`src/rtl/accum_alu.sv`:
```
// Accumulator ALU with OFF/READY/RUN/ERROR control and an optional multi-cycle shift-add multiply.
// Define ACCUM_ALU_MUL_EN to build the multiplier; without it a MUL request reports an error.
module accum_alu #(
    parameter int unsigned WIDTH = 8
) (
    input  logic             clk,
    input  logic             rst_n,
    input  logic             on,
    input  logic             in_valid,
    output logic             in_ready,
    input  logic             load,
    input  logic [2:0]       op,
    input  logic [WIDTH-1:0] operand,
    input  logic             err_clr,
    output logic [WIDTH-1:0] acc_out,
    output logic             out_valid,
    output logic             error,
    output logic [1:0]       state
);

    typedef enum logic [1:0] {
        StOff   = 2'b00,
        StReady = 2'b01,
        StRun   = 2'b10,
        StError = 2'b11
    } stateE;

    localparam logic [2:0] OpMul = 3'b110;

    stateE            stateQ;
    logic [WIDTH-1:0] accQ;
    logic             outValidQ;

    logic [WIDTH-1:0] aluRes;
    logic             aluErr;
    logic [WIDTH:0]   addFull;
    logic [WIDTH:0]   subFull;

    // The extra top bit of each wide result is the carry-out / borrow.
    always_comb begin
        aluRes  = accQ;
        aluErr  = 1'b0;
        addFull = {1'b0, accQ} + {1'b0, operand};
        subFull = {1'b0, accQ} - {1'b0, operand};
        unique case (op)
            3'b000: aluRes = accQ & operand;
            3'b001: aluRes = accQ | operand;
            3'b010: aluRes = accQ ^ operand;
            3'b011: aluRes = ~accQ;
            3'b100: begin
                aluRes = addFull[WIDTH-1:0];
                aluErr = addFull[WIDTH];
            end
            3'b101: begin
                aluRes = subFull[WIDTH-1:0];
                aluErr = subFull[WIDTH];
            end
            3'b110: aluRes = accQ;
            3'b111: aluRes = '0;
        endcase
    end

`ifdef ACCUM_ALU_MUL_EN
    localparam int unsigned CntW = $clog2(WIDTH);
    localparam logic [CntW-1:0] LastCnt = CntW'(WIDTH - 1);

    logic [2*WIDTH-1:0] mcandQ;
    logic [WIDTH-1:0]   mprQ;
    logic [2*WIDTH-1:0] prodQ;
    logic [CntW-1:0]    cntQ;
    logic [2*WIDTH-1:0] prodNext;

    assign prodNext = prodQ + (mprQ[0] ? mcandQ : '0);
`endif

    always_ff @(posedge clk or negedge rst_n) begin
        if (!rst_n) begin
            stateQ    <= StOff;
            accQ      <= '0;
            outValidQ <= 1'b0;
`ifdef ACCUM_ALU_MUL_EN
            mcandQ    <= '0;
            mprQ      <= '0;
            prodQ     <= '0;
            cntQ      <= '0;
`endif
        end else if (!on) begin
            stateQ    <= StOff;
            accQ      <= '0;
            outValidQ <= 1'b0;
`ifdef ACCUM_ALU_MUL_EN
            mcandQ    <= '0;
            mprQ      <= '0;
            prodQ     <= '0;
            cntQ      <= '0;
`endif
        end else begin
            outValidQ <= 1'b0;
            case (stateQ)
                StOff: stateQ <= StReady;
                StReady: begin
                    if (in_valid) begin
                        if (load) begin
                            accQ      <= operand;
                            outValidQ <= 1'b1;
                        end else if (op == OpMul) begin
`ifdef ACCUM_ALU_MUL_EN
                            mcandQ <= {{WIDTH{1'b0}}, accQ};
                            mprQ   <= operand;
                            prodQ  <= '0;
                            cntQ   <= '0;
                            stateQ <= StRun;
`else
                            outValidQ <= 1'b1;
                            stateQ    <= StError;
`endif
                        end else begin
                            accQ      <= aluRes;
                            outValidQ <= 1'b1;
                            if (aluErr) begin
                                stateQ <= StError;
                            end
                        end
                    end
                end
                StRun: begin
`ifdef ACCUM_ALU_MUL_EN
                    // One multiplier bit per cycle; the last step commits the result.
                    prodQ  <= prodNext;
                    mcandQ <= mcandQ << 1;
                    mprQ   <= mprQ >> 1;
                    cntQ   <= cntQ + 1'b1;
                    if (cntQ == LastCnt) begin
                        accQ      <= prodNext[WIDTH-1:0];
                        outValidQ <= 1'b1;
                        cntQ      <= '0;
                        stateQ    <= (|prodNext[2*WIDTH-1:WIDTH]) ? StError : StReady;
                    end
`else
                    stateQ <= StReady;
`endif
                end
                StError: begin
                    if (err_clr) begin
                        stateQ <= StReady;
                    end
                end
            endcase
        end
    end

    assign acc_out   = accQ;
    assign out_valid = outValidQ;
    assign state     = stateQ;
    assign in_ready  = (stateQ == StReady);
    assign error     = (stateQ == StError);

endmodule

```
`config.mk`:
```
export PLATFORM = asap7
export DESIGN_NAME = accum_alu
export DESIGN_NICKNAME = d
export VERILOG_FILES = /design/src/rtl/accum_alu.sv
export SDC_FILE = /design/constraint.sdc
export NUM_CORES = 1
export LEC_CHECK = 0
export BUFFER_PORTS_ARGS = -buffer_cell BUFx3_ASAP7_75t_R
export CAP_MARGIN = 10
export CORE_ASPECT_RATIO = 2
export CORE_MARGIN = 0.75
export CORE_UTILIZATION = 60
export CORNER = TC
export CTS_BUF_LIST = BUFx16f_ASAP7_75t_R
export CTS_CLUSTER_DIAMETER = 40
export DETAILED_ROUTE_END_ITERATION = 12
export GPL_TIMING_DRIVEN = 0
export HOLD_SLACK_MARGIN = 8.0
export PLACE_DENSITY = 0.84
export SYNTH_ARGS = -nofsm -noshare
export SYNTH_HDL_FRONTEND = slang
export SYNTH_SLANG_ARGS = --single-unit
```
`constraint.sdc`:
```
# times in ps, capacitances in fF
create_clock -name clk -period 810 [get_ports clk]
set_clock_uncertainty 10 [all_clocks]
set_input_delay 121.5 -clock clk [delete_from_list [all_inputs] [get_ports clk]]
set_output_delay 121.5 -clock clk [all_outputs]
set_load 5 [all_outputs]
```
* Word level (Yosys, flattened, before mapping) *
Index checks and enable logic that the tools add are counted.

word-level totals
  flip-flop bits (word level) = 11
  input bits = 17
  output and inout bits = 13
  word-level logic and storage cells = 48

operators by class
  $add $sub $neg = 2
  equal/unequal tests = 17
  multiplexer cells = 17
  bitwise logic cells = 4
  reductions and logical operators = 5

operator list
  cell                  count
  $pmux W8 S7           1
  $mux W8               5
  $eq A3 B3 Y1 const B  4
  $mux W2               6
  $ne A3 B3 Y1 const B  4
  $add A8 B8 Y9         1
  $sub A8 B8 Y9         1
  $and A8 B8 Y8         1
  $not A8 Y8            1
  $or A8 B8 Y8          1
  $xor A8 B8 Y8         1
  $eq A3 B2 Y1 const B  2
  $pmux W2 S3           1
  $eq A2 B2 Y1 const B  2
  $ne A2 B1 Y1 const B  2
  $ne A4 B2 Y1 const B  1
  $reduce_and A4 Y1     1
  $eq A3 B1 Y1 const B  1
  $logic_not A3 Y1      1
  $mux W1               3
  $reduce_and A3 Y1     1
  $eq A2 B1 Y1 const B  1
  $logic_not A2 Y1      1
  $pmux W1 S2           1
  $reduce_or A2 Y1      1

* Depth between registers and ports, before layout *
Gate-level depths: netlist of run 1.

  word-level depth = 8
  depth in mapped cells = 10
  mapped depth without buffers = 10

* Least setup slack after synthesis of run 1 *
Ideal clock, no wire load.

  path kind = input to register
  from = input operand[4]
  to = register accQ[7] (netlist: acc_out[7])
  library setup time = 22.6 ps
  arrival time = 353.2 ps
  required time = 777.4 ps
  setup slack = 424.2 ps
  stages on the path = 8
  path buffers = 1
  cell sequence = BUFx2 > XNOR2x2 > OR4x1 > OA211x2 > OR2x2 > OA211x2 > OAI21x1 > AO32x1

on the way
  longest elaborated chain between the ends = 7
  elaborated cells between the ends (all ways) = 8
  those cells by class = 2 x add/sub; 6 x mux

ends and longest elaborated chain
  what                                                   line    source
  from (decl)                                            13      input logic [WIDTH-1:0] operand,
  $sub A8 B8 Y9 / $add A8 B8 Y9 (equally long branches)  44, 43
  $pmux W8 S7 (*)                                        45      unique case (op)
  $mux W8 (*)                                            106     end else if (op == OpMul) begin
  $mux W8 (*)                                            103     if (load) begin
  $mux W8 (*)                                            102     if (in_valid) begin
  $mux W8 (*)                                            99      case (stateQ)
  $mux W8 (*)                                            87      end else if (!on) begin
  to (signal assigned)                                   104     accQ <= operand;
  to (signal assigned)                                   118     accQ <= aluRes;
  to (decl)                                              31      logic [WIDTH-1:0] accQ;

Every way passes the cells marked *; elsewhere a longest branch is shown, timed or not. The select of a mux whose other input is x is not followed.
A chain may end at the register's enable or synchronous reset.

* Worst setup path after layout of run 1 *
  from = register accQ[1] (netlist: acc_out[1])
  to = register accQ[6] (netlist: acc_out[6])

on the way
  longest elaborated chain between the ends = 7
  elaborated cells between the ends (all ways) = 8
  those cells by class = 2 x add/sub; 6 x mux

ends and longest elaborated chain
  what                                                   line
  $sub A8 B8 Y9 / $add A8 B8 Y9 (equally long branches)  44, 43
  $pmux W8 S7 (*)                                        45
  $mux W8 (*)                                            106
  $mux W8 (*)                                            103
  $mux W8 (*)                                            102
  $mux W8 (*)                                            99
  $mux W8 (*)                                            87

Marks and branches as above.

==> results of run 1 <==
[state kept, by name (all words and copies together) (netlist names)]
register and cells:
state 2, acc_out 8, out_valid 1
[Yosys cell counts (2+ instances only)]
cell	instances
INVx1	28
MAJx2	7
DFFASRHQNx1	11
OR2x2	5
AO211x2	2
NAND2x1	12
BUFx4f	2
FAx1	2
XNOR2x2	10
OAI22x1	2
AO22x1	4
BUFx2	16
AND2x2	18
BUFx3	2
NOR2x1	9
OA22x2	5
AOI22x1	4
AO221x1	11
AO21x1	12
AND3x1	17
OR3x1	6
OA211x2	12
OR4x1	6
OA21x2	7
INVx2	2
AOI21x1	4
AOI221x1	3
AO32x1	9
[power by group]
part | switching [mW] | internal (mW)
logic | 0.0212 | 0.0186
registers | 0.000756 | 0.0115
clock network | 0.00896 | 0.0258
[kinds of logic after synthesis]
| kind of cell | count (synthesis) |
|---|---|
| buffers and inverters | 51 |
| AOI/OAI and AO/OA | 77 |
| adders and majority gates | 9 |
| and+or+nand+nor | 75 |
| other | 1 |
| DFF | 11 |
| xor gates and xnor gates | 11 |
[layout make-up]
| cell class | instances | area [µm²] | area share, % |
|---|---|---|---|
| buffer | 21 | 1.720 | 5.301 |
| clock buffer | 3 | 0.9623 | 2.965 |
| clock inverter | 1 | 0.04374 | 0.1348 |
| inverter | 30 | 1.341 | 4.133 |
| multi-input combinational | 172 | 19.57 | 60.29 |
| sequential | 11 | 4.170 | 12.85 |
| tap | 68 | 1.983 | 6.110 |
| tie | 11 | 0.4811 | 1.482 |
| timing repair buffer | 25 | 2.187 | 6.739 |
[per-layer routing]
metal / GRT usage [%] / up-vias
M1: - / 918
M2: 23.95 / 1337
M3: 29.55 / 146
M4: 1.805 / 28
M5: 3.893 / 0
M6: 0 / 0
M7: 0 / -
[worst paths after layout]
| check | startpoint | to | slack, ps | depth (start not counted) |
|---|---|---|---|---|
| worst max-delay path | acc_out[1] | acc_out[6] | 445 | 9 |
| worst min-delay path | rst_n | acc_out[7] | 74 | 1 |
| worst max register to register | acc_out[1] | acc_out[6] | 445 | 9 |
| worst min register to register | state[0] | state[1] | 81 | 2 |
| max in group asynchronous | rst_n | acc_out[3] | 704 | 1 |
| min in group clk | state[0] | state[1] | 81 | 2 |
[per-stage QoR]
stage                     utilization, %  instances
final                              75.25        342
after global routing               75.25        342
after CTS                          75.25        342
after detailed placement           72.92        338
after global placement             72.92        338
after floorplan                        -        245
==> impl_metrics.yaml, run 1 <==
die:
  fp.coreArea_um2: 43.13
  die_y_um: 10.96
  die_w_um: 6.229
  io_pins: 30
  dieArea_um2: 68.26
  core.rowCount: 34
  initial_utilization_pct: 62.24
logic_synthesis:
  yosysTopAreaCell: "DFFASRHQNx1"
  synth_seq_cells: 11
  async_flop_share_pct: 100.0
  synth-simple-area-share_pct: 24.93
  ys_warn_count: 1
  synth_fa_ha_area_share_pct: 4.943
  syn_area_per_cell_um2: 0.1142
  yosysUniqueCellTypes: 35
  synth_xor_area_share_pct: 6.573
  synth-compound-area-share_pct: 36.45
  ys_seq_area_share_pct: 15.54
  netlist_instances: 235
  synth_comb_area_leader: "compound AO/OA/AOI/OAI gates"
  ys.flop_type: "DFFASRHQNx1"
  synth_area_leaders: "DFFASRHQNx1, AO221x1, XNOR2x2"
  synth_top_cell_area_share_pct: 15.54
  netlist_area_um2: 26.84
sta:
  worstMarginPinSlew_ps: 78.00
  setup_violations: 0
  finalHoldViolCount: 0
  relSlewSlack_pct: 75.63
  worst_slack_ps: 445.3
  hold_slack_ps: 73.61
  min_period_ps: 364.7
  slew_viol_final: 0
  max_freq_mhz: 2742
  fin_setup_tns_ps: 0
  rsz0062_at_grt: "false"
  fin_crit_sh_pct: 45.03
routing:
  viasPerCell: 7.102
  wl_m3_um: 390
  via_count: 2429
  wl_m2_um: 203
  drt-pass1-iter-count: 4
  wl_m4_um: 45
  drc: 0
  initialDrtViolationCount: 92
  wl_um: 663
  drtAntennaViolNets: 0
  avgRoutedWirePerCell_um: 1.939
  top_layer_used: "M5"
setup_path:
  path_cells: "INVx1 -> FAx1 -> INVx1 -> MAJx2 -> AO211x2 -> AND3x1 -> OA211x2 -> OAI22x1 -> AO21x1"
  cpMostUsedCell: "INVx1"
  critPathMaxStageDelay_ps: 81
  crit_path_end_kind: "flop"
  path_buf_inv: 2
  crit_path_start_kind: "flop"
  critPathKind: "flop to flop"
  required_ps: 819
  crit_arrival_ps: 374
  cpLargestDelayFamily: "compound AO/OA/AOI/OAI gates"
  cp_max_fo: 6
  crit_slowest_cell: "DFFASRHQNx1"
clocking:
  htree_levels: 1
  cts_tree: "done"
  cts_buffer_depth: 2
  path_clk_slew_ps: 9
  root_buffer: "BUFx16f"
  cts_made_buffers: 3
  post_cts.repair.setup_buffers: 0
  cts_resized: 0
  clock_sinks: 11
  clk_latency_ps: 36
  cts_hold_buffers: 0
final_layout:
  nFillCells: 257
  layout_common_cells: "INVx1, BUFx3, AND2x2"
  finalNetCount: 294
  drive_gt1_share_pct: 43.43
  area_growth_pct: 20.91
  diodes: 0
  layout_commonest_cell: "INVx1"
  final_cell_area_um2: 32.46
placement:
  place_ws_ps: 407.6
  io_buffers: 25
  post_dp_cell_area_um2: 31.45
  finalWeightedCongestion: 0.5307
  hpwl_um: 513.1
global_route:
  grt_pass1_vias: 2301
  grt_pass1_wl_mm: 1.042
  grt_max_degree: 12
  grt_use_total_pct: 12.51
  grt-ovfl-total: 0
pwr:
  power_leakage_nw: 25.84
  p_per_area_mw_per_mm2: 2674
  fin_total_pwr_mw: 0.08677
  ir_drop_mv: 1.680
run:
  cap_violations: 0
run_status:
  outcome: "finished clean"
min_path:
  hp-class: "primary input to asynchronous set/reset pin"
Power figures use the tool's default switching activity.
==> run 2, diff against run 1 <==
- ABC_AREA: default -> 1
- CORE_UTILIZATION: 60 -> 59
- PLACE_DENSITY: 0.84 -> 0.83
- clock period: 810 -> 350 ps (I/O delays scaled with it)
==> impl_metrics.yaml, run 2 <==
final_layout:
  nFillCells: 280
  drive_gt1_share_pct: 31.74
  finalNetCount: 313
  diodes: 0
  multi_input_area_um2: 19.58
  area_growth_pct: 23.67
  fin_util_pct: 73.96
  layout_commonest_cell: "INVx1"
  layout_common_cells: "INVx1, BUFx3, NAND2x1"
  seq_area_um2: 4.170
  largest_register_ffs: 8
routing:
  initialDrtViolationCount: 40
  viasPerCell: 6.185
  via_count: 2245
  wl_um: 575
  drtAntennaViolNets: 0
  drt-pass1-iter-count: 3
  drc: 0
  avgRoutedWirePerCell_um: 1.584
clocking:
  htree_levels: 1
  clock_sinks: 11
  root_buffer: "BUFx16f"
  cts_tree: "done"
  cts_buffer_depth: 2
  cts_made_buffers: 3
  clk_latency_ps: 36
  path_clk_slew_ps: 9
logic_synthesis:
  yosysTopAreaCell: "DFFASRHQNx1"
  yosysUniqueCellTypes: 34
  ys.flop_type: "DFFASRHQNx1"
  ys_seq_area_share_pct: 15.53
  synth_seq_cells: 11
  ys_warn_count: 1
  yosysMostFrequentCell: "INVx1"
  syn_area_per_cell_um2: 0.1092
  async_flop_share_pct: 100.0
  netlist_top_cells_count: "INVx1, NAND2x1, NOR2x1, OAI21x1, AOI21x1"
  synth_area_leaders: "DFFASRHQNx1, OAI21x1, NAND2x1"
  netlist_instances: 246
  netlist_area_um2: 26.86
  synth_top_cell_area_share_pct: 15.53
placement:
  place_ws_ps: 7.981
  hpwl_um: 476.2
  io_buffers: 28
  finalWeightedCongestion: 0.5295
setup_path:
  crit_arrival_ps: 333
  cp_max_fo: 5
  critPathKind: "flop to flop"
  required_ps: 356
  crit_path_end_kind: "flop"
  crit_path_start_kind: "flop"
pwr:
  p_int_mw: 0.1216
  seq_power_share_pct: 14.6
  power_leakage_nw: 27.46
  p_clk_share_pct: 40.3
  ir_drop_mv: 3.673
  pwr-share-comb_pct: 45.0
  swShare_pct: 38.15
  p_per_area_mw_per_mm2: 5919
  netSwitchingPower_mw: 0.07500
global_route:
  busiest_layer: "M3"
  use_m3_pct: 25.74
  use_m4_pct: 1.484
  grt_pass1_vias: 2089
  grt_max_degree: 12
  grt_use_total_pct: 10.33
  grt_pass1_wl_um: 910
  grt-ovfl-total: 0
  m2_usage_pct: 18.47
run:
  cap_violations: 0
sta:
  relSlewSlack_pct: 73.71
  slew_viol_final: 0
  max_freq_mhz: 3060
  rsz0062_at_grt: "false"
  min_period_ps: 326.8
  finalHoldViolCount: 0
  fin_setup_tns_ps: 0
  setup_violations: 0
  fin_crit_sh_pct: 93.38
  worst_slack_ps: 23.17
  worstMarginPinSlew_ps: 84.13
  hold_slack_ps: 19.81
die:
  die_w_um: 6.270
  dieArea_um2: 69.22
  core.rowCount: 35
  fp.coreArea_um2: 44.91
  die_y_um: 11.04
  initial_utilization_pct: 59.80
  io_pins: 30
min_path:
  hp-class: "primary input to asynchronous set/reset pin"
run_status:
  outcome: "finished clean"
==> run 2: changes by cell type after synthesis, sizes merged, moves of 11 or more <==
cell / before / now
NOR2: 9 / 29
OAI21: 1 / 26
INV: 30 / 46
BUF: 21 / 7
AOI21: 4 / 17
AND2: 18 / 7
NAND2: 12 / 33
==> run 2: area by class of cell <==
cell class	count	area share (%)
clock inverter	1	0.1317
buffer	7	2.327
clock buffer	3	2.897
timing repair buffer	33	8.648
sequential	11	12.55
tap	70	6.146
inverter	46	6.892
multi-input combinational	181	58.96
tie	11	1.449
==> run 2: per-layer routing <==
metal  routed length, µm  vias to the layer above
M1                     -                      872
M2                   176                     1222
M3                   340                      121
M4                    37                       30
M5                    21                        0
M6                     0                        0
M7                     0                        -
==> run 2: kinds of logic after synthesis <==
family / synth area share (%)
xor gates and xnor gates: 6.189
adders and majority gates: 1.520
and+or+nand+nor: 29.04
AOI/OAI and AO/OA: 36.16
DFF: 15.53
other: 0.1629
buffers and inverters: 11.40
==> run 2: critical path, stage by stage, from the launching register on <==
cell and delay [ps]:
DFFASRHQNx1 73, NOR2x1 38, FAx1 46, AOI21x1 19
OAI21x1 24, OAI21x1 22, AOI21x1 19, OAI21x1 15
NAND2x1 17, AOI21x1 12, OAI21x1 12
==> run 2: path summary, 6_finish.rpt <==
check                      startpoint         end  slack, ps  cells past startpoint
setup / recovery           acc_out[0]  acc_out[6]         23                     10
hold / removal                  rst_n  acc_out[3]         20                      2
setup reg to reg           acc_out[0]  acc_out[6]         23                     10
hold reg to reg            acc_out[0]  acc_out[0]         59                      1
max in group asynchronous       rst_n  acc_out[5]        296                      2
min in group clk             in_valid   out_valid         28                      2
==> run 2: power groups by stage <==
stage | clock, mW | sequential [mW] | combinational [mW]
floorplan | 0 | 0.0292 | 0.0698
global placement | 0 | 0.0294 | 0.0857
detailed placement | 0 | 0.0294 | 0.0864
CTS | 0.0794 | 0.0291 | 0.0869
global route | 0.0810 | 0.0289 | 0.0922
finish | 0.0793 | 0.0288 | 0.0885
==> run 2: stage by stage <==
step,cells,power [mW],instance area [µm²]
6_report,363,0.1966,33.21
5_1_grt,363,0.2021,33.21
4_1_cts,359,0.1954,32.86
3_5_place_dp,354,0.1158,31.78
3_3_place_gp,354,0.1150,31.78
2_1_floorplan,256,0.09897,27.29
==> run 2: timing repair <==
| action | in CTS | in global routing |
|---|---|---|
| setup buffers | 0 | 4 |
| gates resized for setup | 0 | 0 |
| hold buffers | 1 | 0 |
| endpoints found under the hold margin | 11 | 0 |
| endpoints found under the setup margin | 0 | 1 |
==> run 3, diff against run 2 <==
- CORE_MARGIN: 0.75 -> default
==> impl_metrics.yaml, run 3 (synthesis results as in run 2) <==
final_layout:
  layout_commonest_cell: "INVx1"
  drive_gt1_share_pct: 31.62
  area_growth_pct: 23.07
  finalNetCount: 311
  largest_register_ffs: 8
  diodes: 0
  final_cell_area_um2: 33.05
  layout_common_cells: "INVx1, BUFx3, NAND2x1"
  nFillCells: 261
global_route:
  grt_use_total_pct: 9.935
  grt_max_degree: 12
  grt-ovfl-total: 0
  grt_pass1_wl_um: 974
  grt_pass1_vias: 2208
routing:
  via_count: 2211
  drtAntennaViolNets: 0
  wl_um: 593
  drt-pass1-iter-count: 3
  drc: 0
  avgRoutedWirePerCell_um: 1.643
  initialDrtViolationCount: 40
  viasPerCell: 6.125
setup_path:
  ff2ff_setup_slack_ps: 21
  ff2ff_path_depth: 10
  crit-reg2reg-launch: "acc_out[0]"
  required_ps: 355
  crit_arrival_ps: 334
  r2r_end: "acc_out[6]"
  cp_max_fo: 5
  crit_path_start_kind: "flop"
  critPathKind: "flop to flop"
  crit_path_end_kind: "flop"
pwr:
  swShare_pct: 38.42
  p_clk_share_pct: 40.6
  p_per_area_mw_per_mm2: 5964
  ir_drop_mv: 3.691
  pwr-share-comb_pct: 44.8
  netSwitchingPower_mw: 0.07574
  seq_power_share_pct: 14.6
  p_int_mw: 0.1214
  power_leakage_nw: 27.13
clocking:
  cts_resized: 0
  htree_levels: 1
  root_buffer: "BUFx16f"
  path_clk_slew_ps: 9
  cts_made_buffers: 3
  clk_latency_ps: 36
  cts_tree: "done"
  cts_buffer_depth: 2
  clock_sinks: 11
min_path:
  hp-class: "primary input to asynchronous set/reset pin"
placement:
  hpwl_um: 494.4
  place_ws_ps: 7.566
  finalWeightedCongestion: 0.5428
  post_dp_cell_area_um2: 31.78
  io_buffers: 28
sta:
  finalHoldViolCount: 0
  slew_viol_final: 0
  worstMarginPinSlew_ps: 78.77
  fin_crit_sh_pct: 94.02
  rsz0062_at_grt: "false"
  max_freq_mhz: 3039
  fin_setup_tns_ps: 0
  worst_slack_ps: 20.92
  min_period_ps: 329.1
  relSlewSlack_pct: 75.38
  setup_violations: 0
run:
  cap_violations: 0
die:
  io_pins: 30
  initial_utilization_pct: 60.49
  dieArea_um2: 78.13
  fp.coreArea_um2: 44.40
  core.rowCount: 35
  die_y_um: 11.54
  die_w_um: 6.770
run_status:
  outcome: "finished clean"
-- run 3: power groups by stage --
stage	sequential, mW	clock, mW	combinational [mW]
finish	0.0287	0.0801	0.0883
global route	0.0289	0.0813	0.0920
CTS	0.0291	0.0800	0.0871
detailed placement	0.0294	0	0.0865
global placement	0.0294	0	0.0855
floorplan	0.0292	0	0.0698
-- run 3: how the worst max path moves through the flow --
stage / startpoint / end / slack [ps] / cells after the start
6_report: acc_out[0] / acc_out[6] / 21 / 10
3_5_place_dp: acc_out[1] / acc_out[6] / 8 / 10
3_3_place_gp: acc_out[1] / acc_out[6] / 12 / 10
5_1_grt: acc_out[0] / acc_out[6] / 3 / 10
2_1_floorplan: acc_out[1] / state[1] / 5 / 9
4_1_cts: acc_out[1] / acc_out[6] / 9 / 10
-- run 3: cell type report --
cell class	count	area (µm²)	share of cell area, %
clock buffer	3	0.9623	2.911
inverter	46	2.289	6.925
multi-input combinational	181	19.58	59.24
buffer	7	0.7727	2.338
tap	70	2.041	6.176
sequential	11	4.170	12.62
clock inverter	1	0.05832	0.1764
timing repair buffer	31	2.697	8.161
tie	11	0.4811	1.456
-- run 3: repair_timing --
item,in CTS,in global routing
endpoints found under the setup margin,0,1
hold buffers,1,0
hold endpoints to repair,11,0
setup buffers,0,2
-- run 3: metal layers --
layer  share of wire (%)  wire length, µm  GRT usage (%)  up-vias
M7                     0                0              0        -
M6                     0                0              0        0
M5                   4.4               26          3.377        0
M4                   6.9               41          1.979       31
M3                    58              342          22.90      122
M2                    31              183          19.11     1188
M1                     -                -              -      870
-- run 3: critical path: stages (launching register included) --
cell and delay [ps]:
DFFASRHQNx1 74, NOR2x1 39, FAx1 47, AOI21x1 20, OAI21x1 24, OAI21x1 21
AOI21x1 18, OAI21x1 14, NAND2x1 16, AOI21x1 12, OAI21x1 12
-- run 3: metrics by stage --
step | cells | hold WS (ps) | total power [mW] | util (%)
final | 361 | 21.16 | 0.1971 | 74.45
after global routing | 361 | 22.78 | 0.2022 | 74.45
after CTS | 359 | 20.90 | 0.1963 | 74.06
after detailed placement | 354 | 42.46 | 0.1160 | 71.59
after global placement | 354 | 42.36 | 0.1149 | 71.59
after floorplan | 256 | 21.34 | 0.09897 | -
